===== src/rtl/vga_state_snapshot.sv =====
// Double-buffers elevator display state and commits it at the start of vertical blanking.
// Define SNAPSHOT_OVERWRITE_EN to keep upd_ready high and let a newer update replace a held one.
module vga_state_snapshot #(
  parameter int unsigned VERT_PIXEL   = 480,
  parameter int unsigned FRAME_W      = 8,
  parameter int unsigned BLINK_FRAMES = 30
) (
  input  logic               pixel_clk,
  input  logic               reset,
  input  logic [9:0]         horiz_count,
  input  logic [9:0]         vert_count,
  input  logic               upd_valid,
  output logic               upd_ready,
  input  logic [7:0]         upd_destination,
  input  logic [1:0]         upd_sim_state,
  input  logic [25:0]        upd_people_data,
  output logic [7:0]         destination,
  output logic [1:0]         sim_state,
  output logic [25:0]        people_data,
  output logic [FRAME_W-1:0] frame_count,
  output logic               blink,
  output logic               pending
);

  localparam logic [9:0] COMMIT_LINE = 10'(VERT_PIXEL);
  localparam logic [7:0] BLINK_LAST  = 8'(BLINK_FRAMES - 1);

  typedef enum logic {
    ST_EMPTY = 1'b0,
    ST_HELD  = 1'b1
  } state_e;

  state_e             state_q;
  logic               cond_q;
  logic [7:0]         sh_dest_q;
  logic [1:0]         sh_sim_q;
  logic [25:0]        sh_ppl_q;
  logic [7:0]         dest_q;
  logic [1:0]         sim_q;
  logic [25:0]        ppl_q;
  logic [FRAME_W-1:0] frame_q, frame_d;
  logic [7:0]         blink_cnt_q, blink_cnt_d;
  logic               blink_q, blink_d;

  logic cond_s;
  logic tick_s;
  logic ready_s;
  logic accept_s;

  // Rising edge of the commit-point condition so a stalled counter yields one tick.
  always_comb begin
    cond_s = (horiz_count == 10'd0) && (vert_count == COMMIT_LINE);
    tick_s = cond_s && !cond_q;
`ifdef SNAPSHOT_OVERWRITE_EN
    ready_s = 1'b1;
`else
    ready_s = (state_q == ST_EMPTY) || tick_s;
`endif
    accept_s = upd_valid && ready_s;
  end

  // Frame counter and blink divider advance only on a tick.
  always_comb begin
    frame_d     = frame_q;
    blink_cnt_d = blink_cnt_q;
    blink_d     = blink_q;
    if (tick_s) begin
      frame_d = frame_q + FRAME_W'(1);
      if (blink_cnt_q == BLINK_LAST) begin
        blink_cnt_d = 8'd0;
        blink_d     = !blink_q;
      end else begin
        blink_cnt_d = blink_cnt_q + 8'd1;
        blink_d     = blink_q;
      end
    end else begin
      frame_d     = frame_q;
      blink_cnt_d = blink_cnt_q;
      blink_d     = blink_q;
    end
  end

  // Shadow/commit state machine; outputs take the old shadow before any new capture.
  always_ff @(posedge pixel_clk or posedge reset) begin
    if (reset) begin
      state_q   <= ST_EMPTY;
      cond_q    <= 1'b0;
      sh_dest_q <= 8'd0;
      sh_sim_q  <= 2'd0;
      sh_ppl_q  <= 26'd0;
      dest_q    <= 8'd0;
      sim_q     <= 2'd0;
      ppl_q     <= 26'd0;
    end else begin
      cond_q <= cond_s;
      case (state_q)
        ST_EMPTY: begin
          if (accept_s) begin
            sh_dest_q <= upd_destination;
            sh_sim_q  <= upd_sim_state;
            sh_ppl_q  <= upd_people_data;
            state_q   <= ST_HELD;
          end else begin
            state_q <= ST_EMPTY;
          end
        end
        ST_HELD: begin
          if (tick_s) begin
            dest_q <= sh_dest_q;
            sim_q  <= sh_sim_q;
            ppl_q  <= sh_ppl_q;
          end else begin
            dest_q <= dest_q;
          end
          if (accept_s) begin
            sh_dest_q <= upd_destination;
            sh_sim_q  <= upd_sim_state;
            sh_ppl_q  <= upd_people_data;
            state_q   <= ST_HELD;
          end else if (tick_s) begin
            state_q <= ST_EMPTY;
          end else begin
            state_q <= ST_HELD;
          end
        end
        default: begin
          state_q <= ST_EMPTY;
        end
      endcase
    end
  end

  // Frame and blink registers.
  always_ff @(posedge pixel_clk or posedge reset) begin
    if (reset) begin
      frame_q     <= '0;
      blink_cnt_q <= 8'd0;
      blink_q     <= 1'b0;
    end else begin
      frame_q     <= frame_d;
      blink_cnt_q <= blink_cnt_d;
      blink_q     <= blink_d;
    end
  end

  assign upd_ready   = ready_s;
  assign pending     = (state_q == ST_HELD);
  assign destination = dest_q;
  assign sim_state   = sim_q;
  assign people_data = ppl_q;
  assign frame_count = frame_q;
  assign blink       = blink_q;

endmodule


===== config.mk =====
export PLATFORM = asap7
export DESIGN_NAME = vga_state_snapshot
export DESIGN_NICKNAME = d
export VERILOG_FILES = /design/src/rtl/vga_state_snapshot.sv
export SDC_FILE = /design/constraint.sdc
export NUM_CORES = 1
export LEC_CHECK = 0
export BUFFER_PORTS_ARGS = -buffer_cell BUFx2_ASAP7_75t_R
export CORE_ASPECT_RATIO = 1.25
export CORE_MARGIN = 1.2
export CORE_UTILIZATION = 35
export CORNER = TC
export DETAILED_ROUTE_END_ITERATION = 8
export GPL_ROUTABILITY_DRIVEN = 0
export MAX_ROUTING_LAYER = M5
export PLACE_DENSITY_LB_ADDON = 0.3
export SLEW_MARGIN = 20
export SYNTH_ARGS = -nofsm -noshare
export SYNTH_HDL_FRONTEND = slang
export SYNTH_SLANG_ARGS = --single-unit

===== constraint.sdc =====
# times in ps, capacitances in fF
create_clock -name pixel_clk -period 430 [get_ports pixel_clk]
set_clock_uncertainty 15 [all_clocks]
set_input_delay 64.5 -clock pixel_clk [delete_from_list [all_inputs] [get_ports pixel_clk]]
set_output_delay 64.5 -clock pixel_clk [all_outputs]
set_load 5 [all_outputs]

==> results by group, run 1 <==
STA
  • Final critical-path required period: 388 ps
  • RSZ-0062 raised after global routing: no
  • TNS Setup: 0 ps
  • Final setup viols: 0
  • Pins over their slew limit: 0
  • Final hold vios: 0
  • Slew @ Worst Pin: 181 ps
  • FMAX: 2580 MHz
  • Period utilisation layout: 90.2%
  • Slew headroom: 43.3%

Min path
  • HP Class: in2reg

Die
  • Core area: 172 µm²
  • Die width: 14.3 µm
  • Site row count: 54
  • Die footprint: 246 µm²
  • Initial Util: 35.8%
  • Die Height: 17.3 µm
  • Num ports: 106

Detailed routing
  • Drt via density: 5.98
  • DR DRC count: 0
  • Detail Route M3 WL: 625 µm
  • Wire length on M2: 511 µm
  • Iter 0 DRT Violations: 80
  • Routed Antenna Nets: 0
  • Drt total wl: 1.30 mm
  • M4 wire len: 97 µm
  • Drt pass-1 iters: 4
  • Via Count: 4243
  • Wire per inst: 1.83 µm

Cells and area
  • Area Overhead vs Synth: 28.1%
  • Post-Layout Cell Count: 710
  • Share of cells above drive strength 1: 40.2%
  • Design area: 79.1 µm²
  • ANT cells: 0
  • Final net count: 656

Logic synthesis
  • Yosys cell types: 25
  • Top_reg_cell synth: DFFASRHQNx1
  • Post-synthesis register bit count: 91
  • Async SR Flop Fraction: 100%
  • Synthesized area: 61.7 µm²
  • Synth Instances: 379
  • Syn Area/Cell: 0.163 µm²
  • Syn. warnings: 1
  • Register area share after synthesis: 55.9%

Power and ir drop
  • Combinational share of power: 11.4%
  • Max VDD drop: 1.50 mV
  • Clock share of power: 34.2%
  • Pint: 0.313 mW
  • Sw Ratio: 26.6%
  • NetSw: 0.113 mW
  • P_leak: 61.9 nW
  • Seq pwr share: 54.5%
  • Pwr/cell area: 5390 nW/µm²

GRT
  • Global Route Usage Sum: 8.56%
  • Number of global-route vias before repair: 4093
  • Largest net degree at the start of global routing: 58
  • First-pass GRT wire length: 2.07 mm
  • Remaining global-route overflow: 0

Clock network
  • Num Clock Sinks: 91
  • Worst skew pair latency: 65 ps
  • CTS max path bufs: 2
  • Clock buffer count from CTS: 9
  • Clock transition at the registers of the reported paths: 26 ps
  • CTS resizes: 0
  • CTS tree: done
  • Root Buffer Master: BUFx4
  • CTS H-tree depth: 3

Critical path
  • Crit. End Element: primary output
  • Required time of the critical path: 351 ps
  • Crit-path max FO: 7
  • Worst endpoint data arrival time: 308 ps
  • Critical Path Source Type: input port
  • Worst setup path category: in2out

Outcome
  • Outcome: completed

Flow run
  • Max_cap viols: 0

Place
  • Post-DP Area: 75.8 µm²
  • Hpwl dp: 905 µm
  • Count of port buffers added during placement: 105
  • # placed instances: 671
[cell usage after synthesis (4+ instances only)]
cell / n / area (µm²)
DFFASRHQNx1: 91 / 34.5
OR4x1: 14 / 1.43
NAND2x1: 38 / 3.32
AND2x2: 38 / 3.32
AOI21x1: 39 / 4.55
BUFx6f: 5 / 0.729
BUFx2: 14 / 1.02
AO21x1: 4 / 0.350
OR5x1: 9 / 1.05
INVx1: 60 / 2.62
XNOR2x2: 8 / 1.28
OA22x2: 35 / 5.10
[through the flow]
| stage | power (mW) | hold slack (ps) | setup WS, ps | utilization (%) |
|---|---|---|---|---|
| after floorplan | 0.271 | 40.9 | 75.7 | - |
| final | 0.426 | 5.17 | 42.2 | 45.9 |
| after detailed placement | 0.283 | 44.2 | 36.7 | 43.9 |
| after global routing | 0.441 | 0.0623 | 36.5 | 45.9 |
| after global placement | 0.283 | 44.0 | 39.8 | 43.9 |
| after CTS | 0.425 | 0.402 | 44.3 | 44.9 |
[cells in the final DEF, fill, tap and decap left out, types with 4 or more instances in the layout]
cell / n
BUFx2: 132
OR5x1: 9
OA22x2: 35
NAND2x1: 38
BUFx6f: 5
BUFx3: 5
OR4x1: 14
AND2x2: 38
TIEHIx1: 91
AOI21x1: 39
XNOR2x2: 8
DFFASRHQNx1: 91
INVx1: 59
BUFx4: 9
AO21x1: 4
[sequential cells by signal, summed over array words and instances, names as in the netlist, 2 cells and up]
register and flops:
people_data 26, destination 8, sh_dest_q 8, frame_count 8
sim_state 2, blink_cnt_q 8, sh_sim_q 2, sh_ppl_q 26
[power by group through the flow]
stage               combinational [mW]  clock [mW]  sequential [mW]
floorplan                       0.0320           0            0.239
finish                          0.0484       0.146            0.232
CTS                             0.0448       0.148            0.232
detailed placement              0.0447           0            0.239
global placement                0.0442           0            0.239
global route                    0.0515       0.156            0.233
[worst max-delay path, cell delays in order]
cell	delay (ps)
BUFx2	15
OR4x1	41
OR5x1	69
OR4x1	49
BUFx3	26
NAND2x1	11
BUFx2	30
[path summary, 6_finish.rpt]
path	cells after the start	to	slack, ps	startpoint
min	2	sh_ppl_q[0]	5	upd_people_data[0]
min in group asynchronous	2	people_data[14]	15	reset
max	7	upd_ready	42	horiz_count[9]
max in group asynchronous	3	frame_count[7]	265	reset
min reg2reg	1	people_data[24]	40	sh_ppl_q[24]
max reg2reg	5	frame_count[7]	111	cond_q
[what timing repair did]
item | CTS | global route
setup buffers | 0 | 0
hold endpoints to repair | 0 | 23
hold buffers | 0 | 23
[layout make-up]
type	instances	area, µm²
Clock buffer	15	1.59
Clock inverter	1	0.0729
Tie cell	91	3.98
Tap cell	108	3.15
Multi-Input combinational cell	206	22.7
Sequential cell	91	34.5
Timing Repair Buffer	138	10.5
Inverter	60	2.65
Fill cell	882	93.3
[layer usage]
metal / track usage [%] / up-vias / part of all wire (%)
M3: 13.1 / 223 / 48
M2: 13.8 / 2370 / 39
M7: - / - / 0
M6: - / 0 / 0
M5: 2.52 / 0 / 5.0
M4: 2.78 / 60 / 7.5
M1: - / 1590 / -
[logic make-up after synthesis]
group	share of synthesized area, %
DFF	55.9
xor gates and xnor gates	2.36
AOI/OAI and AO/OA	17.6
other	0.0708
and+or+nand+nor	16.8
buffers and inverters	7.37
Power figures use the tool's default switching activity.
==> run 2: changes to the inputs <==
--- a/config.mk
+++ b/config.mk
@@ -14,6 +14,7 @@
 export GPL_ROUTABILITY_DRIVEN = 0
 export MAX_ROUTING_LAYER = M5
 export PLACE_DENSITY_LB_ADDON = 0.3
+export RECOVER_POWER = 25
 export SLEW_MARGIN = 20
 export SYNTH_ARGS = -nofsm -noshare
 export SYNTH_HDL_FRONTEND = slang
==> results by group, run 2 (same netlist as run 1, synthesis figures left out) <==
Outcome
  • Outcome: finished, violations left
  • Violated checks: max-capacitance violations, max-slew violations

Detailed routing
  • Drt via density: 5.90
  • DR DRC count: 0
  • Iter 0 DRT Violations: 81
  • Via Count: 4189
  • Routed Antenna Nets: 0
  • Drt total wl: 1.30 mm
  • Wire per inst: 1.83 µm
  • Drt pass-1 iters: 3

Die
  • Die width: 14.3 µm
  • Num ports: 106
  • Initial Util: 35.8%
  • Die Height: 17.3 µm
  • Die footprint: 246 µm²
  • Site row count: 54
  • Core area: 172 µm²

Critical path
  • Worst setup path category: in2out
  • Worst endpoint data arrival time: 308 ps
  • Crit. End Element: primary output
  • Required time of the critical path: 351 ps
  • CP startpoint: horiz_count[9]
  • Reg2reg start: cond_q
  • Critical Path Source Type: input port
  • Crit-path max FO: 7

Min path
  • HP Class: in2reg
  • Hold Path Origin: upd_people_data[0]

Clock network
  • Num Clock Sinks: 91
  • Clock buffer count from CTS: 9
  • CTS tree: done
  • Clock transition at the registers of the reported paths: 26 ps
  • Worst skew pair latency: 65 ps
  • CTS H-tree depth: 3
  • CTS max path bufs: 2
  • Root Buffer Master: BUFx4

STA
  • Pins over their slew limit: 58
  • Worst setup margin: 42.9 ps
  • Slew headroom: -54.3%
  • FMAX: 2580 MHz
  • Final setup viols: 0
  • Slew @ Worst Pin: 494 ps
  • Period utilisation layout: 90.0%
  • RSZ-0062 raised after global routing: no
  • Final critical-path required period: 387 ps
  • TNS Setup: 0 ps
  • Final hold vios: 0

GRT
  • Remaining global-route overflow: 0
  • First-pass GRT wire length: 2.07 mm
  • Largest net degree at the start of global routing: 58
  • Number of global-route vias before repair: 4093
  • Global Route Usage Sum: 8.56%

Cells and area
  • Most frequent cells in the layout: BUFx2 (133), DFFASRHQNx1 (91), TIEHIx1 (91)
  • Share of cells above drive strength 1: 40.0%
  • Design area: 79.0 µm²
  • Final net count: 656
  • Area Overhead vs Synth: 27.9%
  • Fill cells: 881
  • Most common cell after layout, fill and taps aside: BUFx2
  • ANT cells: 0
  • Fin util: 45.8%

Power and ir drop
  • Pwr/cell area: 5390 nW/µm²
  • P_leak: 61.7 nW
  • Max VDD drop: 1.49 mV

Place
  • Hpwl dp: 905 µm
  • Worst slack at placement: 36.7 ps
  • Post-DP Area: 75.8 µm²
  • Count of port buffers added during placement: 105

Flow run
  • Max_cap viols: 1
## run 2: cell types whose count changed in the layout (fill, tap and decap cells not counted)
cell	change
INVx3	-1
INVx1	+1
BUFx2	+1
BUFx6f	-1
## run 2: critical path, cell delays in order
cell     delay, ps
BUFx2           15
OR4x1           41
OR5x1           70
OR4x1           49
BUFx3           26
NAND2x1         11
BUFx2           30
## run 2: cell type report
cell class | instances | area [µm²] | area share (%)
sequential | 91 | 34.5 | 43.7
multi-input combinational | 206 | 22.7 | 28.7
timing repair buffer | 138 | 10.4 | 13.2
tie | 91 | 3.98 | 5.04
tap | 108 | 3.15 | 3.99
inverter | 60 | 2.62 | 3.32
clock buffer | 15 | 1.59 | 2.01
clock inverter | 1 | 0.0729 | 0.0923
## run 2: metal layers
metal / GRT usage [%] / routed length, µm
M7: - / 0
M6: - / 0
M2: 13.8 / 511
M4: 2.78 / 96
M3: 13.1 / 626
M5: 2.52 / 65
## run 2: worst paths after layout
path | end | slack [ps] | depth (start not counted)
worst max register to register | frame_count[7] | 111 | 5
worst min register to register | people_data[24] | 39 | 1
min in group asynchronous | sh_ppl_q[14] | 107 | 2
worst max-delay path | upd_ready | 43 | 7
max in group asynchronous | frame_count[7] | 69 | 3
worst min-delay path | sh_ppl_q[0] | 5 | 2
## run 2: report_power, final
part | total (mW) | leakage, nW | internal, mW | switching (mW)
clock network | 0.145 | 1.97 | 0.0652 | 0.0800
logic | 0.0480 | 42.0 | 0.0261 | 0.0218
registers | 0.233 | 17.7 | 0.222 | 0.0108
total | 0.426 | 61.7 | 0.313 | 0.113
## run 2: metrics by stage
step | instances | power [mW] | hold slack [ps]
3_3_place_gp | 671 | 0.283 | 44.0
5_1_grt | 710 | 0.441 | 0.0623
2_1_floorplan | 469 | 0.271 | 40.9
6_report | 710 | 0.426 | 5.03
3_5_place_dp | 671 | 0.283 | 44.2
4_1_cts | 687 | 0.425 | 0.402
## run 2: what timing repair did
item | in CTS | in global routing
gates resized for setup | 0 | 0
setup buffers | 0 | 0
hold buffers | 0 | 23
hold endpoints to repair | 0 | 23
==> run 3: changes to the inputs <==
==> constraint.sdc (replaced) <==
# times in ps, capacitances in fF
create_clock -name pixel_clk -period 420 [get_ports pixel_clk]
set_clock_uncertainty 15 [all_clocks]
set_input_delay 63 -clock pixel_clk [delete_from_list [all_inputs] [get_ports pixel_clk]]
set_output_delay 63 -clock pixel_clk [all_outputs]
set_load 5 [all_outputs]
==> results by group, run 3 (same netlist as run 1, synthesis figures left out) <==
Outcome
  • Outcome: finished, violations left
  • Violated checks: max-capacitance violations, max-slew violations

Critical path
  • Crit-path max FO: 7
  • FF-to-FF setup slack: 96 ps
  • Worst endpoint data arrival time: 298 ps
  • Crit. End Element: primary output
  • Worst setup path category: in2out
  • Critical Path Source Type: input port
  • Required time of the critical path: 342 ps

Cells and area
  • Register area: 34.5 µm²
  • Area Overhead vs Synth: 28.8%
  • Fin util: 46.1%
  • Most frequent cells in the layout: BUFx2 (135), DFFASRHQNx1 (91), TIEHIx1 (91)
  • Share of cells above drive strength 1: 40.4%
  • Most common cell after layout, fill and taps aside: BUFx2
  • Design area: 79.5 µm²
  • ANT cells: 0
  • Fill cells: 889
  • Final net count: 660
  • Multi-input logic area: 22.7 µm²

STA
  • Period utilisation layout: 89.6%
  • Slew headroom: -56.9%
  • Final hold vios: 0
  • Pins over their slew limit: 58
  • Final critical-path required period: 376 ps
  • Slew @ Worst Pin: 502 ps
  • RSZ-0062 raised after global routing: no
  • Final setup viols: 0
  • TNS Setup: 0 ps
  • WHS: 4.06 ps
  • FMAX: 2660 MHz

GRT
  • M4 GRT Util: 2.02%
  • Number of global-route vias before repair: 4053
  • Global Route Usage Sum: 8.35%
  • Remaining global-route overflow: 0
  • First-pass GRT wire length: 2.03 mm
  • Gr busiest metal: M2
  • GR Layer Usage M2: 13.6%
  • Largest net degree at the start of global routing: 58
  • GRT M3 Usage: 13.4%

Clock network
  • Clock buffer count from CTS: 9
  • Clock transition at the registers of the reported paths: 27 ps
  • CTS resizes: 0
  • CTS tree: done
  • Post-CTS Repair Setup Buffers: 0
  • Worst skew pair latency: 64 ps
  • Root Buffer Master: BUFx4
  • CTS H-tree depth: 3
  • Hold Buf Count CTS: 5
  • Num Clock Sinks: 91
  • CTS max path bufs: 2

Power and ir drop
  • Power consumption: 0.457 mW
  • Pwr/cell area: 5740 nW/µm²
  • Max VDD drop: 1.83 mV
  • P_leak: 62.1 nW

Detailed routing
  • Routed Antenna Nets: 0
  • Via Count: 4190
  • DR DRC count: 0
  • Drt via density: 5.87
  • Iter 0 DRT Violations: 56
  • Wire per inst: 1.79 µm
  • Drt pass-1 iters: 3
  • Drt total wl: 1.28 mm

Die
  • Die width: 14.3 µm
  • Core area: 172 µm²
  • Num ports: 106
  • Initial Util: 35.8%
  • Die footprint: 246 µm²
  • Site row count: 54
  • Die Height: 17.3 µm

Min path
  • HP Class: in2reg

Place
  • Count of port buffers added during placement: 105
  • Post-DP Area: 75.6 µm²
  • Hpwl dp: 886 µm

Flow run
  • Max_cap viols: 1
-- run 3: changes by cell type in the layout (fill, tap and decap cells not counted), sizes merged --
cell  previous run  this run
BUF            153       155
INV             61        63
-- run 3: stage by stage --
stage,setup WS [ps],instances
2_1_floorplan,67.2,469
3_3_place_gp,46.4,669
3_5_place_dp,41.9,669
4_1_cts,44.2,690
5_1_grt,38.6,714
6_report,43.7,714
-- run 3: worst max-delay path, cell delays in order --
cell and delay [ps]:
BUFx2 15, OR4x1 40, OR5x1 69, OR4x1 62
NAND2x1 17, BUFx2 30
-- run 3: area by class of cell --
cell class / count / share of cell area, %
clock buffer: 13 / 2.14
clock inverter: 3 / 0.385
inverter: 60 / 3.30
multi-input combinational: 206 / 28.5
sequential: 91 / 43.4
tap: 108 / 3.96
tie: 91 / 5.00
timing repair buffer: 142 / 13.4
-- run 3: final timing paths --
kind | to | start | cells past startpoint
max in group asynchronous | sh_dest_q[5] | reset | 3
worst min-delay path | sh_dest_q[5] | upd_destination[5] | 2
min in group asynchronous | people_data[14] | reset | 2
worst max register to register | frame_count[7] | cond_q | 5
worst min register to register | people_data[11] | sh_ppl_q[11] | 1
worst max-delay path | upd_ready | horiz_count[9] | 6
-- run 3: layer usage --
metal | share of wire, % | up-vias | routed length (µm)
M2 | 40 | 2318 | 505
M6 | 0 | 0 | 0
M4 | 6.7 | 60 | 85
M1 | - | 1597 | -
M5 | 4.1 | 0 | 52
M3 | 50 | 215 | 632
M7 | 0 | - | 0
-- run 3: power by group --
group	leakage [nW]	total [mW]	internal, mW	switching (mW)
Combinational	41.8	0.0501	0.0274	0.0226
Clock	2.62	0.169	0.0808	0.0880
Sequential	17.7	0.238	0.227	0.0111
Total	62.1	0.457	0.335	0.122
